The PDK used here is ASAP7 with modified .lib files: the timing, capacitance and power values were changed, while the .lef, .gds and wire RC files are unchanged. All results below are for the modified .lib, and differ from what the original PDK gives.

--- config.mk ---
export PLATFORM = asap7
export DESIGN_NAME = ram_tick_bank
export DESIGN_NICKNAME = d
export VERILOG_FILES = /design/src/rtl/ram_tick_pkg.sv /design/src/rtl/ram_tick_gen.sv /design/src/rtl/ram_tick_bank.sv
export SDC_FILE = /design/constraint.sdc
export NUM_CORES = 1
export LEC_CHECK = 0
export ABC_CLOCK_PERIOD_IN_PS = 1830
export BUFFER_PORTS_ARGS = -buffer_cell BUFx4_ASAP7_75t_R
export CELL_PAD_IN_SITES_DETAIL_PLACEMENT = 1
export CELL_PAD_IN_SITES_GLOBAL_PLACEMENT = 1
export CORE_MARGIN = 1
export CORE_UTILIZATION = 48
export CORNER = WC
export DETAILED_ROUTE_END_ITERATION = 12
export GPL_TIMING_DRIVEN = 0
export PLACE_DENSITY_LB_ADDON = 0.1
export SYNTH_ARGS = -nofsm -noshare
export SYNTH_HDL_FRONTEND = slang
export SYNTH_HIERARCHICAL = 1
export SYNTH_MINIMUM_KEEP_SIZE = 0
export SYNTH_SLANG_ARGS = --single-unit
export WC_NLDM_LIB_FILES = /design/modified/asap7sc7p5t_AO_RVT_SS_nldm_211120.lib /design/modified/asap7sc7p5t_INVBUF_RVT_SS_nldm_220122.lib /design/modified/asap7sc7p5t_OA_RVT_SS_nldm_211120.lib /design/modified/asap7sc7p5t_SIMPLE_RVT_SS_nldm_211120.lib /design/modified/asap7sc7p5t_SEQ_RVT_SS_nldm_220123.lib
--- constraint.sdc ---
# times in ps, capacitances in fF
create_clock -name clk -period 1830 [get_ports clk]
set_clock_uncertainty 15 [all_clocks]
set_input_delay 366 -clock clk [delete_from_list [all_inputs] [get_ports clk]]
set_output_delay 366 -clock clk [all_outputs]
set_load 2 [all_outputs]
--- src/rtl/ram_tick_pkg.sv ---
`default_nettype none
// ============================================================================
// Module   : ram_tick_pkg
// Purpose  : Shared types and sizing helpers for the ram_tick_bank block.
//            - state_t       : bank control states (CLEAR sweep, RUN)
//            - calc_depth    : words in the array for a given address width
//            - calc_be_w     : byte-enable lanes for a given data width
//            - calc_cnt_w    : divider counter width, never below 1 bit
// Revision : 1.0 - initial release
// ============================================================================
package ram_tick_pkg;

  typedef enum logic [0:0] {
    CLEAR = 1'b0,
    RUN   = 1'b1
  } state_t;

  function automatic int calc_depth(input int addr_w);
    return 1 << addr_w;
  endfunction

  function automatic int calc_be_w(input int data_w);
    return data_w / 8;
  endfunction

  // A divide-by-1 divider still needs a 1-bit register to hold its constant 0.
  function automatic int calc_cnt_w(input int div_max);
    return (div_max > 1) ? $clog2(div_max) : 1;
  endfunction

endpackage
`default_nettype wire

--- src/rtl/ram_tick_gen.sv ---
`default_nettype none
// ============================================================================
// Module   : ram_tick_gen
// Purpose  : Free-running rate-strobe generator. Emits a one-cycle enable
//            pulse every DIV_MAX clk cycles; never produces a derived clock.
// Ports    : clk  in  - clock, rising edge
//            rst  in  - synchronous active-high reset
//            tick out - one-cycle strobe, high while count == DIV_MAX-1
// Revision : 1.0 - initial release
// ============================================================================
module ram_tick_gen
  import ram_tick_pkg::*;
#(
  parameter int DIV_MAX = 2**26
) (
  input  logic clk,
  input  logic rst,
  output logic tick
);

  localparam int               CNT_W = calc_cnt_w(DIV_MAX);
  localparam logic [CNT_W-1:0] LAST  = CNT_W'(DIV_MAX - 1);

  generate
    if (DIV_MAX < 1) begin : g_bad_div_max
      $error("ram_tick_gen: DIV_MAX must be at least 1");
    end
  endgenerate

  logic [CNT_W-1:0] count;
  // Suppresses the strobe in the first cycle out of reset; only matters for
  // DIV_MAX == 1, where the counter sits at LAST permanently.
  logic             started;

  always_ff @(posedge clk) begin
    if (rst) begin
      count   <= '0;
      started <= 1'b0;
    end else begin
      started <= 1'b1;
      if (count == LAST) begin
        count <= '0;
      end else begin
        count <= count + 1'b1;
      end
    end
  end

  assign tick = started && (count == LAST);

endmodule
`default_nettype wire

--- src/rtl/ram_tick_bank.sv ---
`default_nettype none
// ============================================================================
// Module   : ram_tick_bank
// Purpose  : Single-port synchronous RAM bank paced by an internal rate
//            strobe. After reset the array is swept to zero, then one
//            request may transfer per tick over a valid/ready interface.
//            Reads (and, with WR_RSP=1, writes) answer one clk later.
// Ports    : clk        in  - clock, rising edge
//            rst        in  - synchronous active-high reset
//            req_valid  in  - request present
//            req_ready  out - request accepted this cycle (tick in RUN)
//            req_we     in  - 1 write, 0 read
//            req_be     in  - per-byte write enables
//            req_addr   in  - word address
//            req_wdata  in  - write data
//            rsp_valid  out - one-cycle response strobe
//            rsp_data   out - response word, held until the next response
//            tick_o     out - one-cycle rate strobe
//            clr_busy   out - zero-clear sweep in progress
// Revision : 1.0 - initial release
// ============================================================================
module ram_tick_bank
  import ram_tick_pkg::*;
#(
  parameter int DATA_W  = 8,
  parameter int ADDR_W  = 7,
  parameter int DIV_MAX = 2**26,
  parameter bit WR_RSP  = 1'b0
) (
  input  logic                clk,
  input  logic                rst,
  input  logic                req_valid,
  output logic                req_ready,
  input  logic                req_we,
  input  logic [DATA_W/8-1:0] req_be,
  input  logic [ADDR_W-1:0]   req_addr,
  input  logic [DATA_W-1:0]   req_wdata,
  output logic                rsp_valid,
  output logic [DATA_W-1:0]   rsp_data,
  output logic                tick_o,
  output logic                clr_busy
);

  localparam int DEPTH = calc_depth(ADDR_W);
  localparam int BE_W  = calc_be_w(DATA_W);

  generate
    if ((DATA_W < 8) || ((DATA_W % 8) != 0)) begin : g_bad_data_w
      $error("ram_tick_bank: DATA_W must be a positive multiple of 8");
    end
  endgenerate

  logic [DATA_W-1:0] mem [DEPTH];

  state_t            state;
  state_t            state_next;
  logic [ADDR_W-1:0] clr_ptr;
  logic              tick;

  // Single memory port, shared between the sweep and the request path.
  logic              mem_we;
  logic [ADDR_W-1:0] mem_addr;
  logic [BE_W-1:0]   mem_be;
  logic [DATA_W-1:0] mem_wdata;
  logic              rsp_load;
  logic              rsp_valid_q;

  ram_tick_gen #(
    .DIV_MAX (DIV_MAX)
  ) u_tick_gen (
    .clk  (clk),
    .rst  (rst),
    .tick (tick)
  );

  assign tick_o = tick;

  // --------------------------------------------------------------------------
  // State register and sweep pointer
  // --------------------------------------------------------------------------
  always_ff @(posedge clk) begin
    if (rst) begin
      state   <= CLEAR;
      clr_ptr <= '0;
    end else begin
      state <= state_next;
      // Wraps back to 0 after the last word, ready for the next sweep.
      if (state == CLEAR) begin
        clr_ptr <= clr_ptr + 1'b1;
      end
    end
  end

  // --------------------------------------------------------------------------
  // Next-state and port control
  // --------------------------------------------------------------------------
  always_comb begin
    state_next = state;
    req_ready  = 1'b0;
    clr_busy   = 1'b0;
    mem_we     = 1'b0;
    mem_addr   = req_addr;
    mem_be     = req_be;
    mem_wdata  = req_wdata;
    rsp_load   = 1'b0;

    case (state)
      CLEAR: begin
        clr_busy  = 1'b1;
        // The sweep runs every clk, independent of the tick.
        mem_we    = !rst;
        mem_addr  = clr_ptr;
        mem_be    = '1;
        mem_wdata = '0;
        if (clr_ptr == '1) begin
          state_next = RUN;
        end
      end
      RUN: begin
        // Gating with rst keeps a transfer from being acknowledged on an
        // edge that the reset will discard.
        req_ready = tick && !rst;
        mem_we    = req_valid && req_ready && req_we;
        rsp_load  = req_valid && req_ready && (!req_we || WR_RSP);
      end
      default: begin
        state_next = CLEAR;
      end
    endcase
  end

  // --------------------------------------------------------------------------
  // Memory array: byte-lane writes, no reset (the sweep zeroes it)
  // --------------------------------------------------------------------------
  always_ff @(posedge clk) begin
    if (mem_we) begin
      for (int i = 0; i < BE_W; i++) begin
        if (mem_be[i]) begin
          mem[mem_addr][8*i +: 8] <= mem_wdata[8*i +: 8];
        end
      end
    end
  end

  // --------------------------------------------------------------------------
  // Response register. Sampling mem on the same edge as a write yields the
  // pre-write word, which is the read-first value WR_RSP returns.
  // --------------------------------------------------------------------------
  always_ff @(posedge clk) begin
    if (rst) begin
      rsp_valid_q <= 1'b0;
      rsp_data    <= '0;
    end else begin
      rsp_valid_q <= rsp_load;
      if (rsp_load) begin
        rsp_data <= mem[mem_addr];
      end
    end
  end

  // A reset raised while a response is on the port drops it immediately.
  assign rsp_valid = rsp_valid_q && !rst;

endmodule
`default_nettype wire

--- asap7_excerpts/config.mk ---
# Excerpt of asap7/config.mk
# A value set with ?= is a default, which the design's own settings replace.
export DONT_USE_CELLS          = *x1p*_ASAP7* *xp*_ASAP7*
export DONT_USE_CELLS          += SDF* ICG*
export IO_PLACER_H             ?= M4
export IO_PLACER_V             ?= M5
export MIN_ROUTING_LAYER       ?= M2
export MIN_CLK_ROUTING_LAYER   ?= M4
export MAX_ROUTING_LAYER       ?= M7
--- asap7_excerpts/tech.lef ---
# Excerpt of asap7/lef/asap7_tech_1x_201209.lef
LAYER M2
  TYPE ROUTING ;
  DIRECTION HORIZONTAL ;
  WIDTH 0.018 ;
  PITCH 0.045 0.036 ;
END M2
LAYER M3
  TYPE ROUTING ;
  DIRECTION VERTICAL ;
  PITCH 0.036 ;
  WIDTH 0.018 ;
END M3
LAYER M4
  TYPE ROUTING ;
  DIRECTION HORIZONTAL ;
  PITCH 0.048 ;
  WIDTH 0.024 ;
END M4
LAYER M5
  TYPE ROUTING ;
  DIRECTION VERTICAL ;
  PITCH 0.048 ;
  WIDTH 0.024 ;
END M5
LAYER M6
  TYPE ROUTING ;
  DIRECTION HORIZONTAL ;
  PITCH 0.064 ;
  WIDTH 0.032 ;
END M6
LAYER M7
  TYPE ROUTING ;
  DIRECTION VERTICAL ;
  PITCH 0.064 ;
  WIDTH 0.032 ;
  TYPE ROUTING ;
  DIRECTION VERTICAL ;
END M7
# Excerpt of asap7/lef/asap7sc7p5t_28_R_1x_220121a.lef
SITE asap7sc7p5t
  CLASS CORE ;
  SIZE 0.054 BY 0.270 ;
END asap7sc7p5t
--- asap7_excerpts/setRC.tcl ---
# Excerpt of asap7/setRC.tcl
# kohm/um and fF/um, for estimates until the routed wires are extracted.
set_layer_rc -layer M2 -resistance 4.62311E-02 -capacitance 1.84542E-01
set_layer_rc -layer M3 -resistance 3.63251E-02 -capacitance 1.53955E-01
set_layer_rc -layer M4 -resistance 2.03083E-02 -capacitance 1.89434E-01
set_layer_rc -layer M5 -resistance 1.93005E-02 -capacitance 1.71593E-01
set_layer_rc -layer M6 -resistance 1.18619E-02 -capacitance 1.76146E-01
set_layer_rc -layer M7 -resistance 1.25311E-02 -capacitance 1.47030E-01
set_wire_rc -signal -resistance 3.23151E-02 -capacitance 1.73323E-01
set_wire_rc -clock -resistance 5.13971E-02 -capacitance 1.44549E-01
--- asap7_excerpts/modified/cells.lib ---
/* Modified .lib (not the original ASAP7 values) */
/* An excerpt, not the whole library; the values are the modified ones that the flow read. Cells:
   for some kinds of gate, the type with the most total area after synthesis of run 1. It also
   covers part of the worst setup path after synthesis of run 1. Some of that path's arcs have their
   delay table, with only the index points near the path's slews and loads. Where several tables fit
   an arc's edges, the slowest sets its delay; tables that set no delay on this path are left out.
   Further tables are examples, with their first few index points only. Units and nominal
   conditions, the same in each file, are given once. Everything else is left out. */
/* /design/modified/asap7sc7p5t_AO_RVT_SS_nldm_211120.lib (modified) */
library (asap7sc7p5t_AO_RVT_SS_nldm_211120) {
  delay_model : table_lookup;
  capacitive_load_unit (1,ff);
  leakage_power_unit : "1pW";
  time_unit : "1ps";
  voltage_unit : "1V";
  nom_voltage : 0.63;
  lu_table_template (delay_template_7x7_x1) {
    variable_1 : input_net_transition;
    variable_2 : total_output_net_capacitance;
  }
  cell (AOI211x1_ASAP7_75t_R) {
    area : 0.17496;
    leakage_power () {
      value : 545.258;
    }
    pin (Y) {
      direction : output;
      function : "(!A1 * !B * !C) + (!A2 * !B * !C)";
      max_capacitance : 46.08;
      timing () {
        related_pin : "A1";
        timing_sense : negative_unate;
        timing_type : combinational;
        cell_rise (delay_template_7x7_x1) {
          index_1 ("5, 10, 20");
          index_2 ("0.72, 1.44");
          values ( \
            "36.9232, 49.8149", \
            "39.54, 52.442", \
            "43.6989, 56.6816" \
          );
        }
      }
    }
    pin (A1) {
      direction : input;
      capacitance : 0.722694;
    }
    pin (A2) {
      direction : input;
      capacitance : 0.800719;
    }
    pin (B) {
      direction : input;
      capacitance : 0.77911;
    }
    pin (C) {
      direction : input;
      capacitance : 0.859189;
    }
  }
}
/* /design/modified/asap7sc7p5t_INVBUF_RVT_SS_nldm_220122.lib (modified) */
library (asap7sc7p5t_INVBUF_RVT_SS_nldm_211120) {
  lu_table_template (delay_template_7x7_x1) {
    variable_1 : input_net_transition;
    variable_2 : total_output_net_capacitance;
  }
  cell (BUFx2_ASAP7_75t_R) {
    area : 0.0729;
    leakage_power () {
      value : 829.796;
    }
    pin (Y) {
      direction : output;
      function : "A";
      max_capacitance : 92.16;
    }
    pin (A) {
      direction : input;
      capacitance : 0.481175;
    }
  }
  cell (BUFx5_ASAP7_75t_R) {
    area : 0.11664;
    pin (Y) {
      direction : output;
      function : "A";
      max_capacitance : 184.32;
      timing () {
        related_pin : "A";
        timing_sense : positive_unate;
        timing_type : combinational;
        cell_rise (delay_template_7x7_x1) {
          index_1 ("20, 40");
          index_2 ("5.76, 11.52");
          values ( \
            "58.6563, 70.9203", \
            "69.6574, 82.1031" \
          );
        }
      }
    }
    pin (A) {
      direction : input;
      capacitance : 0.558138;
    }
  }
  cell (INVx1_ASAP7_75t_R) {
    area : 0.04374;
    leakage_power () {
      value : 452.581;
    }
    pin (Y) {
      direction : output;
      function : "!A";
      max_capacitance : 46.08;
      timing () {
        related_pin : "A";
        timing_sense : negative_unate;
        timing_type : combinational;
        cell_rise (delay_template_7x7_x1) {
          index_1 ("10, 20, 40, 80");
          index_2 ("2.88, 5.76, 11.52");
          values ( \
            "32.8846, 56.4488, 103.537", \
            "37.524, 61.0604, 108.142", \
            "47.2394, 70.8439, 117.782", \
            "63.9027, 90.2893, 137.373" \
          );
        }
      }
    }
    pin (A) {
      direction : input;
      capacitance : 0.549828;
    }
  }
}
/* /design/modified/asap7sc7p5t_OA_RVT_SS_nldm_211120.lib (modified) */
library (asap7sc7p5t_OA_RVT_SS_nldm_211120) {
  lu_table_template (delay_template_7x7_x1) {
    variable_1 : input_net_transition;
    variable_2 : total_output_net_capacitance;
  }
  power_lut_template (power_template_7x7_x1) {
    variable_1 : input_transition_time;
    variable_2 : total_output_net_capacitance;
  }
  cell (OA21x2_ASAP7_75t_R) {
    area : 0.10206;
    leakage_power () {
      value : 1197.93;
    }
    pin (Y) {
      direction : output;
      function : "(A1 * B) + (A2 * B)";
      max_capacitance : 92.16;
      timing () {
        related_pin : "B";
        timing_sense : positive_unate;
        timing_type : combinational;
        when : "(A1 * !A2)";
        cell_rise (delay_template_7x7_x1) {
          index_1 ("40, 80");
          index_2 ("1.44, 2.88, 5.76");
          values ( \
            "55.0569, 62.9897, 76.8707", \
            "66.365, 74.5291, 88.666" \
          );
        }
      }
      internal_power () {
        related_pin : "B";
        when : "(!A1 * A2)";
        rise_power (power_template_7x7_x1) {
          index_1 ("5, 10");
          index_2 ("1.44, 2.88");
          values ( \
            "0.151419, 0.158071", \
            "0.149301, 0.155718" \
          );
        }
      }
    }
    pin (A1) {
      direction : input;
      capacitance : 0.492485;
    }
    pin (A2) {
      direction : input;
      capacitance : 0.521207;
    }
    pin (B) {
      direction : input;
      capacitance : 0.510344;
    }
  }
}
/* /design/modified/asap7sc7p5t_SIMPLE_RVT_SS_nldm_211120.lib (modified) */
library (asap7sc7p5t_SIMPLE_RVT_SS_nldm_211120) {
  lu_table_template (delay_template_7x7_x1) {
    variable_1 : input_net_transition;
    variable_2 : total_output_net_capacitance;
  }
  power_lut_template (power_template_7x7_x1) {
    variable_1 : input_transition_time;
    variable_2 : total_output_net_capacitance;
  }
  cell (AND3x1_ASAP7_75t_R) {
    area : 0.08748;
    leakage_power () {
      value : 738.822;
    }
    pin (Y) {
      direction : output;
      function : "(A * B * C)";
      max_capacitance : 46.08;
      timing () {
        related_pin : "C";
        timing_sense : positive_unate;
        timing_type : combinational;
        cell_rise (delay_template_7x7_x1) {
          index_1 ("40, 80");
          index_2 ("0.72, 1.44");
          values ( \
            "66.3864, 75.874", \
            "76.2193, 85.9727" \
          );
        }
      }
    }
    pin (A) {
      direction : input;
      capacitance : 0.482828;
    }
    pin (B) {
      direction : input;
      capacitance : 0.449797;
    }
    pin (C) {
      direction : input;
      capacitance : 0.449102;
    }
  }
  cell (NAND2x1_ASAP7_75t_R) {
    area : 0.08748;
    leakage_power () {
      value : 632.338;
    }
    pin (Y) {
      direction : output;
      function : "(!A) + (!B)";
      max_capacitance : 46.08;
      internal_power () {
        related_pin : "B";
        rise_power (power_template_7x7_x1) {
          index_1 ("5, 10, 20");
          index_2 ("0.72, 1.44");
          values ( \
            "0.165672, 0.170854", \
            "0.158868, 0.165357", \
            "0.153585, 0.157085" \
          );
        }
      }
    }
    pin (A) {
      direction : input;
      capacitance : 0.934148;
    }
    pin (B) {
      direction : input;
      capacitance : 0.933688;
    }
  }
  cell (NAND2x2_ASAP7_75t_R) {
    area : 0.1458;
    pin (Y) {
      direction : output;
      function : "(!A) + (!B)";
      max_capacitance : 92.16;
      timing () {
        related_pin : "A";
        timing_sense : negative_unate;
        timing_type : combinational;
        cell_fall (delay_template_7x7_x1) {
          index_1 ("20, 40, 80");
          index_2 ("5.76, 11.52");
          values ( \
            "43.8354, 66.677", \
            "53.1859, 76.3117", \
            "67.4226, 94.3457" \
          );
        }
      }
    }
    pin (A) {
      direction : input;
      capacitance : 1.80913;
    }
    pin (B) {
      direction : input;
      capacitance : 1.93006;
    }
  }
  cell (NOR2x1_ASAP7_75t_R) {
    area : 0.08748;
    leakage_power () {
      value : 581.588;
    }
    pin (Y) {
      direction : output;
      function : "(!A * !B)";
      max_capacitance : 46.08;
      timing () {
        related_pin : "A";
        timing_sense : negative_unate;
        timing_type : combinational;
        cell_rise (delay_template_7x7_x1) {
          index_1 ("5, 10, 20");
          index_2 ("0.72, 1.44, 2.88");
          values ( \
            "21.8932, 29.1938, 43.6358", \
            "24.4556, 31.8104, 46.3117", \
            "28.8915, 36.3012, 50.8908" \
          );
        }
      }
    }
    pin (A) {
      direction : input;
      capacitance : 1.10944;
    }
    pin (B) {
      direction : input;
      capacitance : 1.12767;
    }
  }
  cell (OR3x1_ASAP7_75t_R) {
    area : 0.08748;
    leakage_power () {
      value : 853.235;
    }
    pin (Y) {
      direction : output;
      function : "(A) + (B) + (C)";
      max_capacitance : 46.08;
      timing () {
        related_pin : "C";
        timing_sense : positive_unate;
        timing_type : combinational;
        cell_fall (delay_template_7x7_x1) {
          index_1 ("40, 80");
          index_2 ("0.72, 1.44");
          values ( \
            "54.9577, 61.0235", \
            "61.4478, 67.7509" \
          );
        }
      }
    }
    pin (A) {
      direction : input;
      capacitance : 0.642539;
    }
    pin (B) {
      direction : input;
      capacitance : 0.597757;
    }
    pin (C) {
      direction : input;
      capacitance : 0.598366;
    }
  }
  cell (XOR2x2_ASAP7_75t_R) {
    area : 0.16038;
    leakage_power () {
      value : 1152.04;
    }
    pin (Y) {
      direction : output;
      function : "(A * !B) + (!A * B)";
      max_capacitance : 92.16;
      timing () {
        related_pin : "A";
        timing_sense : positive_unate;
        timing_type : combinational;
        when : "!B";
        cell_rise (delay_template_7x7_x1) {
          index_1 ("5, 10, 20");
          index_2 ("1.44, 2.88");
          values ( \
            "49.2428, 58.3446", \
            "51.4142, 60.4965", \
            "55.1546, 64.2366" \
          );
        }
      }
    }
    pin (A) {
      direction : input;
      capacitance : 0.838782;
    }
    pin (B) {
      direction : input;
      capacitance : 0.892144;
    }
  }
}
/* /design/modified/asap7sc7p5t_SEQ_RVT_SS_nldm_220123.lib (modified) */
library (asap7sc7p5t_SEQ_RVT_SS_nldm_220123) {
  lu_table_template (delay_template_7x7) {
    variable_1 : input_net_transition;
    variable_2 : total_output_net_capacitance;
  }
  power_lut_template (passive_power_template_7x1) {
    variable_1 : input_transition_time;
  }
  cell (DFFHQNx1_ASAP7_75t_R) {
    area : 0.2916;
    leakage_power () {
      value : 1479.67;
    }
    pin (QN) {
      direction : output;
      function : "IQN";
      max_capacitance : 46.08;
      timing () {
        related_pin : "CLK";
        timing_sense : non_unate;
        timing_type : rising_edge;
        cell_fall (delay_template_7x7) {
          index_1 ("5, 10, 20");
          index_2 ("1.44, 2.88, 5.76");
          values ( \
            "145.233, 169.819, 205.614", \
            "148.633, 173.244, 209.048", \
            "155.436, 180.03, 215.848" \
          );
        }
      }
    }
    pin (CLK) {
      direction : input;
      capacitance : 0.433239;
      internal_power () {
        when : "(!D * !QN)";
        fall_power (passive_power_template_7x1) {
          index_1 ("5, 10, 20");
          values ( \
            "0.352016, 0.350375, 0.34718" \
          );
        }
      }
    }
    pin (D) {
      direction : input;
      capacitance : 0.508984;
    }
    ff (IQN,IQNN) {
      clocked_on : "CLK";
      next_state : "!D";
    }
  }
}
Results with the modified .lib:
# The excerpt's cells in the synthesized netlist of run 1
[synth_cells_by_type]
columns = ["cell_type", "n", "area_um2"]
rows = [
  ["DFFHQNx1", 1068, 311.429],
  ["OA21x2", 770, 78.586],
  ["NAND2x1", 778, 68.059],
  ["AND3x1", 596, 52.138],
  ["AOI211x1", 256, 44.790],
  ["BUFx2", 364, 26.536],
  ["OR3x1", 208, 18.196],
  ["NAND2x2", 97, 14.143],
  ["INVx1", 273, 11.941],
  ["NOR2x1", 67, 5.861],
  ["XOR2x2", 5, 0.802],
  ["BUFx5", 4, 0.467],
  ["types not in the excerpt (28)", 1128, 131.701],
  ["all cells", 5614, 764.648],
]

# Slew, load and delay along the worst setup path after synthesis of run 1
# OpenSTA, ideal clock, no wires.
[synth_path_start]
path_type = "flip-flop to flip-flop"
launch_clk_at_ps = 0.0
[synth_arcs]
columns = ["cell_type", "arc", "edges", "input_transition_ps", "fanout", "output_load_fF", "arc_delay_ps", "out_arrival_ps"]
rows = [
  ["DFFHQNx1", "CLK -> QN", "rise -> fall", 0.0, 5, 3.41, 172.9, 172.9],
  ["OR5x1", "A -> Y", "fall -> fall", 112.5, 6, 3.80, 115.2, 288.1],
  ["OR3x1", "B -> Y", "fall -> fall", 65.0, 4, 2.85, 76.3, 364.4],
  ["OR3x1", "A -> Y", "fall -> fall", 46.0, 4, 2.44, 68.3, 432.7],
  ["OR3x1", "C -> Y", "fall -> fall", 40.2, 1, 0.55, 53.6, 486.2],
  ["INVx1", "A -> Y", "fall -> rise", 20.9, 4, 3.49, 42.9, 529.2],
  ["AND4x1", "A -> Y", "rise -> rise", 68.7, 1, 0.52, 86.2, 615.4],
  ["OA21x2", "A2 -> Y", "rise -> rise", 34.5, 5, 2.75, 60.6, 676.0],
  ["AND3x1", "A -> Y", "rise -> rise", 40.3, 4, 2.11, 85.2, 761.2],
  ["AND3x1", "C -> Y", "rise -> rise", 65.8, 1, 0.56, 70.6, 831.7],
  ["BUFx5", "A -> Y", "rise -> rise", 31.9, 7, 10.69, 75.8, 907.5],
  ["BUFx12f", "A -> Y", "rise -> rise", 59.3, 10, 18.21, 68.6, 976.2],
  ["NAND2x2", "A -> Y", "rise -> fall", 46.1, 7, 6.16, 57.0, 1033.2],
  ["BUFx3", "A -> Y", "fall -> fall", 91.3, 10, 6.00, 90.2, 1123.4],
  ["NAND2x1", "B -> Y", "fall -> rise", 45.3, 1, 0.51, 40.0, 1163.4],
  ["OA21x2", "B -> Y", "rise -> rise", 61.2, 1, 0.51, 55.9, 1219.2],
]
[synth_capture]
arrival_ps = 1219.2
required_time_ps = 1758.8
slack_ps = 539.5

Results with the modified .lib:
==> results_dict.tcl, run 1 <==
set metrics [dict create \
    grt-busiest-layer "M2" \
    place_hpwl_mm 19.1 \
    io_pins 32 \
    min_period_ps 1620 \
    cts.sinks 1068 \
    clock_tree.root_cell "BUFx8" \
    final_common_cell "DFFHQNx1" \
    htree_levels 3 \
    synth_area_per_cell_sq_um 0.136 \
    start_kind "register" \
    leakagePower_nw 5420 \
    async_reset_ff_share_pct 0 \
    cap_violations 0 \
    multi_input_area_sq_um 394 \
    ys_ff_latch 1068 \
    n_antenna_cell 0 \
    fin_crit_sh_pct 88.5 \
    slew_headroom_pct 9.39 \
    synth_cells 5614 \
    slowest_stage "DFFHQNx1" \
    grt_max_degree 25 \
    die_x_um 41.9 \
    reg2reg_from "u_tick_gen/count[0]" \
    clock_latency_ps 252 \
    layout_common_cells "DFFHQNx1 (1068), NAND2x1 (778), OA21x2 (770)" \
    crit_type "reg -> reg" \
    antenna_left 0 \
    cp.buffers_inverters 3 \
    drc 0 \
    rows 147 \
    cts_setup_buffers 0 \
    totalWireLength_mm 25.6 \
    track_usage_pct 16.9 \
    vias 57100 \
    firstDrtPassIters 8 \
    clk_pin_slew_ps 33 \
    initial_core_util_pct 48.3 \
    vdd_drop_max_v 0.000729 \
    cp_common_cell "OR3x1" \
    synth_fp_nets 5634 \
    rsz0062_at_grt "false" \
    core_sq_um 1580 \
    hold_violations 0 \
    wire_per_inst_um 4.18 \
    cp_slowest_stage_delay_ps 201 \
    crit_required_ps 2003 \
    synth.distinct_cells 40 \
    clock.fmax_mhz 617 \
    die_h_um 41.9 \
    worstPathArrival_ps 1793 \
    finish.net_count 5740 \
    m3WireLength_mm 12.2 \
    yosysWarnings 33 \
    grt_pass1_wl_mm 34.6 \
    cts_hold_buf 0 \
    cp_top_family "simple AND/OR/NAND/NOR gates" \
    die_area_sq_um 1760 \
    outcome "finished, final reports clean" \
    grt_pass1_vias 48100 \
    hold_path_class "in -> reg" \
    place_congestion 0.636 \
    fin_area_sq_um 807 \
    regArea_sq_um 311 \
    port_buffers 31 \
    routedLengthm2_mm 9.61 \
    placed_area_sq_um 779 \
    end_kind "register" \
    cp_max_fo 10 \
    gr-total-overflow 0 \
    wl_m4_mm 3.27 \
    use_m3_pct 33.9 \
    tns_ps 0 \
    tightest_slew_ps 290 \
    fillers 10100 \
    postCtsResizedCells 0 \
    r2r_setup_slack_ps 210 \
    synthFlopType "DFFHQNx1" \
    area_growth_pct 5.53 \
    crit_start "u_tick_gen/count[0]" \
    grt_util_m4_pct 6.17 \
    layout-drive-gt1-share_pct 32.8 \
    cts_buffers 67 \
    r2r_cells 13 \
    critical_path.endpoint "mem[12][7]" \
    syn_area_sq_um 765 \
    path_depth 13 \
    crit_chain "OR5x1 -> OR3x1 -> OR3x1 -> OR3x1 -> INVx1 -> AND4x1 -> OA21x2 -> AND3x1 -> AND2x2 -> BUFx2 -> BUFx2 -> AND3x1 -> AO21x1" \
    cts_tree "built" \
    slew_violations 0 \
    r2r_end "mem[12][7]" \
    yosysSeqAreaShare_pct 40.7 \
    clock_path_buffers 3 \
    powerDensity_nw_per_um2 1210 \
    vias_per_cell 9.30 \
    first_iter_violations 1355 \
    grt_use_m2_pct 39.6 \
    setup_viol 0 \
]
## worst min path at each step
stage | start | end | slack, ps | cells after the start
floorplan | clr_ptr[1] | state | 159 | 2
global placement | mem[72][6] | mem[72][6] | 166 | 2
detailed placement | mem[44][6] | mem[44][6] | 167 | 2
CTS | rst | state | 145 | 2
global route | rst | state | 143 | 2
finish | rst | state | 161 | 2
## layer usage
metal | share of wire [%] | vias up
M1 | - | 19800
M2 | 37 | 33000
M3 | 47 | 3957
M4 | 13 | 340
M5 | 2.2 | 27
M6 | 0.043 | 8
M7 | 0.082 | -
## power by group
group,total [mW],internal (mW),switching (mW)
clock network,0.437,0.236,0.200
logic,0.104,0.0444,0.0564
registers,0.436,0.430,0.00487
total,0.977,0.711,0.261
## kinds of logic after synthesis
kind of cell / Yosys count / share of synthesized area (%)
buffers and inverters: 843 / 7.78
and+or+nand+nor: 1858 / 22.3
AOI/OAI and AO/OA: 1839 / 29.1
DFF: 1068 / 40.7
xor gates and xnor gates: 6 / 0.126
## sequential cells by signal, indices dropped and copies added (netlist names)
name / cells
state: 1
u_tick_gen/count: 26
rsp_data: 8
mem: 1024
u_tick_gen/started: 1
clr_ptr: 7
rsp_valid_q: 1
## through the flow
step / utilization, % / cells / total power [mW] / setup WS, ps / hold slack, ps
finish: 51.0 / 6139 / 0.977 / 210 / 161
global route: 51.0 / 6139 / 0.994 / 180 / 143
CTS: 51.0 / 6139 / 0.974 / 209 / 145
detailed placement: 49.3 / 6019 / 0.555 / 252 / 167
global placement: 49.2 / 6013 / 0.555 / 256 / 166
floorplan: - / 5614 / 0.530 / 540 / 159
## worst reg2reg max path: stages, from the launching register on
cell	delay [ps]
DFFHQNx1	201
OR5x1	122
OR3x1	84
OR3x1	76
OR3x1	62
INVx1	39
AND4x1	97
OA21x2	90
AND3x1	108
AND2x2	138
BUFx2	183
BUFx2	173
AND3x1	111
AO21x1	60
## cells in the mapped netlist, types with 5 or more instances
cell type  number  share of area (%)
DFFHQNx1     1068                 41
NAND2x1       778                8.9
OA21x2        770                 10
AND3x1        596                6.8
AO21x1        410                4.7
BUFx2         364                3.5
INVx1         273                1.6
AOI211x1      256                5.9
OR3x1         208                2.4
BUFx3         144                1.6
OAI21x1       135                2.1
OA31x2        104                3.0
NAND2x2        97                1.8
AO33x2         96                1.8
NOR2x1         67               0.77
OR4x1          53               0.71
BUFx6f         33               0.63
AND2x2         27               0.31
BUFx4f         21               0.32
AO22x1         17               0.29
AND2x4         16               0.31
OA221x2        16               0.49
OA33x2         16               0.31
OAI22x1         8               0.15
OR2x2           7              0.080
XOR2x2          5               0.10
## final cells by class
class | count | share of cell area (%)
Multi-Input combinational cell | 3703 | 48.8
Sequential cell | 1068 | 38.6
Buffer | 568 | 5.87
Clock buffer | 106 | 3.20
Inverter | 275 | 1.50
Tap cell | 368 | 1.33
Timing Repair Buffer | 37 | 0.472
Clock inverter | 14 | 0.238
Note: power is estimated with default switching activity, not from simulation.
==> run 2, diff against run 1 <==
- ABC_CLOCK_PERIOD_IN_PS: 1830 -> 2060
- CORE_MARGIN: 1 -> 1.5
- CORE_UTILIZATION: 48 -> 55
- clock period: 1830 -> 2060 ps (I/O delays scaled with it)
Results with the modified .lib:
==> results_dict.tcl, run 2 (synthesis gave the netlist of run 1 again) <==
set metrics [dict create \
    p_int_mw 0.635 \
    hold_violations 0 \
    cp_max_fo 10 \
    postCtsResizedCells 0 \
    fin_crit_sh_pct 74.6 \
    crit_type "reg -> reg" \
    worstPathArrival_ps 1733 \
    clock.fmax_mhz 651 \
    drc 0 \
    port_buffers 31 \
    setup_viol 0 \
    grt_pass1_wl_mm 33.3 \
    combPwrFrac_pct 10.7 \
    cap_violations 0 \
    clock_tree.root_cell "BUFx8" \
    slew_violations 0 \
    layout_common_cells "DFFHQNx1 (1068), NAND2x1 (778), OA21x2 (770)" \
    finish.net_count 5732 \
    die_area_sq_um 1620 \
    firstDrtPassIters 6 \
    p_sw_share_pct 26.0 \
    pwr-share-seq_pct 44.7 \
    powerDensity_nw_per_um2 1080 \
    clock_path_buffers 3 \
    vias 56900 \
    htree_levels 2 \
    power.share.clock_pct 44.6 \
    die_h_um 40.3 \
    reg.largest.list "mem (1024), u_tick_gen/count (26), rsp_data (8)" \
    place_hpwl_mm 18.2 \
    slew_headroom_pct 16.1 \
    n_antenna_cell 0 \
    m3WireLength_mm 11.6 \
    end_kind "register" \
    wl_m4_mm 3.47 \
    totalWireLength_mm 24.3 \
    cts.sinks 1068 \
    rows 137 \
    rsz0062_at_grt "false" \
    largest_register_ffs 1024 \
    top_layer "M6" \
    hold_path_class "reg -> reg" \
    cts_tree "built" \
    grt_max_degree 23 \
    place_congestion 0.651 \
    wire_per_inst_um 3.98 \
    outcome "finished, final reports clean" \
    die_x_um 40.3 \
    grt_pass1_vias 48800 \
    cts_setup_buffers 0 \
    clk_pin_slew_ps 39 \
    vdd_drop_max_v 0.000826 \
    switchingPower_mw 0.225 \
    leakagePower_nw 5410 \
    final_common_cell "DFFHQNx1" \
    cts_buffers 61 \
    tns_ps 0 \
    tightest_slew_ps 269 \
    first_iter_violations 1289 \
    gr-total-overflow 0 \
    core_sq_um 1380 \
    clock_latency_ps 265 \
    track_usage_pct 17.2 \
    antenna_left 0 \
    vias_per_cell 9.31 \
    regMostFlops "mem" \
    fin_area_sq_um 805 \
    io_pins 32 \
    routedLengthm2_mm 8.80 \
    initial_core_util_pct 55.5 \
    area_growth_pct 5.27 \
    layout-drive-gt1-share_pct 32.7 \
    start_kind "register" \
    crit_required_ps 2256 \
    min_period_ps 1537 \
    placed_area_sq_um 778 \
    cts_hold_buf 0 \
]
==> run 2: cell count changes in the layout (fill, tap and decap cells not counted) <==
cell and change:
BUFx3 -1, BUFx8 -4, INVx3 +3, BUFx24 +3
INVx8 -2, BUFx2 -4, BUFx10 +1, BUFx6f -1
INVx5 -1, CKINVDCx11 -2, BUFx16f -2
==> run 2: stage by stage <==
stage	hold slack [ps]	worst slack (ps)	total power, mW	utilization, %	instances
after global routing	173	486	0.879	58.4	6104
after floorplan	159	770	0.471	-	5614
after detailed placement	167	559	0.493	56.5	5992
after global placement	166	564	0.492	56.4	5988
after CTS	168	528	0.861	58.4	6104
final	168	523	0.865	58.4	6104
==> run 2: final timing paths <==
path                        from          to  slack, ps  cells after the start
min                   mem[54][0]  mem[54][0]        168                      2
min reg2reg           mem[54][0]  mem[54][0]        168                      2
max reg2reg  u_tick_gen/count[0]  mem[60][6]        523                     14
max          u_tick_gen/count[0]  mem[60][6]        523                     14
==> run 2: area by class of cell <==
cell class	count	area (sq um)
Timing Repair Buffer	35	3.57
Tap cell	343	10.0
Clock inverter	12	0.991
Buffer	568	47.4
Multi-Input combinational cell	3703	394
Fill cell	9363	573
Clock buffer	100	25.7
Sequential cell	1068	311
Inverter	275	12.1
==> run 2: critical path, cell delays in order, from the launching register on <==
cell      delay (ps)
DFFHQNx1         202
OR5x1            122
OR3x1             86
OR3x1             76
OR3x1             55
INVx1             39
AND4x1            99
OA21x2            75
AND3x1           100
AND2x2           133
BUFx3            145
NAND2x2          109
BUFx3            106
NAND2x1           46
OA21x2            58
==> run 2: power by group through the flow <==
stage | combinational [mW] | sequential (mW) | clock (mW)
after floorplan | 0.0689 | 0.402 | 0
final | 0.0923 | 0.387 | 0.386
after detailed placement | 0.0898 | 0.403 | 0
after CTS | 0.0902 | 0.387 | 0.383
after global placement | 0.0894 | 0.403 | 0
after global routing | 0.0937 | 0.387 | 0.398
==> run 2: metal layers <==
layer	vias up	global-route usage, %
M1	19800	-
M2	32600	40.8
M3	4151	34.9
M4	297	6.33
M5	10	1.88
M6	0	0.0606
M7	-	0
==> run 3, diff against run 2 <==
- ABC_AREA: not set -> 1
- ABC_CLOCK_PERIOD_IN_PS: 2060 -> 1520
- CORE_UTILIZATION: 55 -> 51
- clock period: 2060 -> 1520 ps (I/O delays scaled with it)
Results with the modified .lib:
==> results_dict.tcl, run 3 <==
set metrics [dict create \
    syn_area_sq_um 851 \
    place_congestion 0.617 \
    cts_tree "built" \
    r2r_cells 15 \
    cts_hold_buf 0 \
    reg.largest.list "mem (1024), u_tick_gen/count (26), rsp_data (8)" \
    powerDensity_nw_per_um2 1340 \
    layout-drive-gt1-share_pct 17.2 \
    clk_pin_slew_ps 36 \
    synth.distinct_cells 26 \
    vias_per_cell 7.58 \
    drc 0 \
    clock_tree.root_cell "BUFx8" \
    vias 58400 \
    fillers 11900 \
    tightest_slew_ps 313 \
    async_reset_ff_share_pct 0 \
    crit_required_ps 1696 \
    crit_type "reg -> reg" \
    synth_fp_nets 7218 \
    htree_levels 3 \
    area_growth_pct 4.94 \
    whs_path_depth 2 \
    first_iter_violations 848 \
    leakagePower_nw 5910 \
    die_x_um 43.9 \
    vdd_drop_max_v 0.000729 \
    die_h_um 43.9 \
    n_antenna_cell 0 \
    min_period_ps 1500 \
    totalWireLength_mm 23.4 \
    hold_path_class "in -> reg" \
    grt_pass1_wl_mm 33.5 \
    gr-total-overflow 0 \
    hp-start "rst" \
    rsz0062_at_grt "false" \
    fin_area_sq_um 893 \
    regArea_sq_um 311 \
    regMostFlops "mem" \
    port_buffers 31 \
    grt_max_degree 23 \
    clock.fmax_mhz 667 \
    track_usage_pct 14.5 \
    cp_max_fo 10 \
    antenna_left 0 \
    die_area_sq_um 1920 \
    rows 150 \
    start_kind "register" \
    clock_latency_ps 243 \
    io_pins 32 \
    cts.sinks 1068 \
    synthMostInstantiatedCell "OAI21x1" \
    fin_crit_sh_pct 98.7 \
    multi_input_area_sq_um 430 \
    yosysWarnings 33 \
    outcome "finished, final reports clean" \
    r2r_end "rsp_data[5]" \
    synth.top_cell.area_share_pct 36.6 \
    initial_core_util_pct 51.5 \
    synth_area_per_cell_sq_um 0.118 \
    largest_register_ffs 1024 \
    worstPathArrival_ps 1676 \
    cts_buffers 67 \
    reg2reg_from "state" \
    hold_violations 0 \
    placed_area_sq_um 866 \
    layout_common_cells "OAI21x1 (1599), INVx1 (1417), NAND2x1 (1321)" \
    final_common_cell "OAI21x1" \
    grt_pass1_vias 53100 \
    synth_top_cell_by_area "DFFHQNx1" \
    holdWs_ps 115 \
    end_kind "register" \
    tns_ps 0 \
    cap_violations 0 \
    wl_m4_mm 2.08 \
    firstDrtPassIters 4 \
    yosysSeqAreaShare_pct 36.6 \
    synth_common_cells "OAI21x1 (1599), INVx1 (1418), NAND2x1 (1321), DFFHQNx1 (1068), BUFx2 (513)" \
    synth_cells 7198 \
    ys_ff_latch 1068 \
    r2r_setup_slack_ps 20 \
    wire_per_inst_um 3.04 \
    slew_headroom_pct 2.24 \
    place_hpwl_mm 17.9 \
    finish.net_count 7296 \
    core_sq_um 1650 \
    synthFlopType "DFFHQNx1" \
    worstHoldEndpoint "u_tick_gen/started" \
    setup_viol 0 \
    routedLengthm2_mm 9.30 \
    m3WireLength_mm 11.7 \
    clock_path_buffers 3 \
    slew_violations 0 \
    synth_area_leaders "DFFHQNx1 (37%), OAI21x1 (22%), NAND2x1 (14%), INVx1 (7.3%), OAI22x1 (4.4%)" \
]
[run 3: cell count changes in the layout (fill, tap and decap cells not counted), moves of 96 or more]
cell      delta
AO33x2      -96
OR2x2      +193
OAI21x1   +1464
OA21x2     -761
OA31x2     -104
AND3x1     -588
AOI211x1   -256
AO21x1     -373
BUFx2      +117
NAND2x2     -97
OAI22x1    +249
AND2x2     +237
INVx1     +1144
NAND2x1    +543
[run 3: logic make-up after synthesis]
group | after synthesis | share of synthesized area, %
XOR/XNOR | 18 | 0.339
flip-flops | 1068 | 36.6
buffers and inverters | 2032 | 12.9
AND/OR/NAND/NOR | 2176 | 23.4
AO/OA/AOI/OAI | 1904 | 26.8
[run 3: layout make-up]
type / count / area share (%)
clock buffers: 109 / 3.17
repair buffers: 39 / 0.432
plain buffers: 581 / 5.11
inverters: 1421 / 6.96
flip-flops and latches: 1068 / 34.9
well taps: 376 / 1.23
clock inverters: 8 / 0.0783
multi-input cells: 4098 / 48.2
[run 3: worst max-delay path by stage]
stage	start	to	slack, ps	cells past startpoint
6_report	state	rsp_data[5]	20	15
5_1_grt	u_tick_gen/count[4]	mem[93][5]	0.04	18
4_1_cts	u_tick_gen/count[4]	mem[122][6]	0.06	17
3_5_place_dp	u_tick_gen/count[5]	mem[68][5]	-104	17
3_3_place_gp	u_tick_gen/count[6]	mem[119][6]	-112	16
2_1_floorplan	u_tick_gen/count[5]	mem[76][5]	223	17
[run 3: timing repair]
action,CTS,global route
gates resized for setup,12,12
setup buffers,3,2
pin swaps,0,0
endpoints found under the setup margin,525,239
[run 3: worst max-delay path: stages (launching register included)]
cell and delay, ps:
DFFHQNx1 217, BUFx6f 97, BUFx3 79, AND2x2 67
OAI22x1 65, INVx1 138, BUFx2 174, BUFx3 135
OAI21x1 49, OAI22x1 41, NOR2x1 66, OAI21x1 62
OAI21x1 60, NAND3x1 107, OAI21x1 39, INVx1 24
[run 3: report_power, final]
group	internal [mW]	total (mW)	switching (mW)
registers	0.508	0.510	0.000296
logic	0.0472	0.133	0.0816
clock network	0.313	0.550	0.237
[run 3: stage by stage]
| step | power (mW) | cells | worst slack, ps | utilization [%] |
|---|---|---|---|---|
| finish | 1.19 | 7700 | 20.5 | 54.0 |
| global route | 1.22 | 7700 | 0.0372 | 54.0 |
| CTS | 1.19 | 7727 | 0.0615 | 54.1 |
| detailed placement | 0.663 | 7608 | -104 | 52.4 |
| global placement | 0.662 | 7605 | -112 | 52.3 |
| floorplan | 0.634 | 7198 | 223 | - |
[run 3: per-layer routing]
layer	global-route usage, %	vias up	part of all wire, %
M1	-	22200	-
M2	34.6	33400	40
M3	30.9	2547	50
M4	3.13	218	8.9
M5	1.59	2	1.3
M6	0	0	0
M7	0	-	0
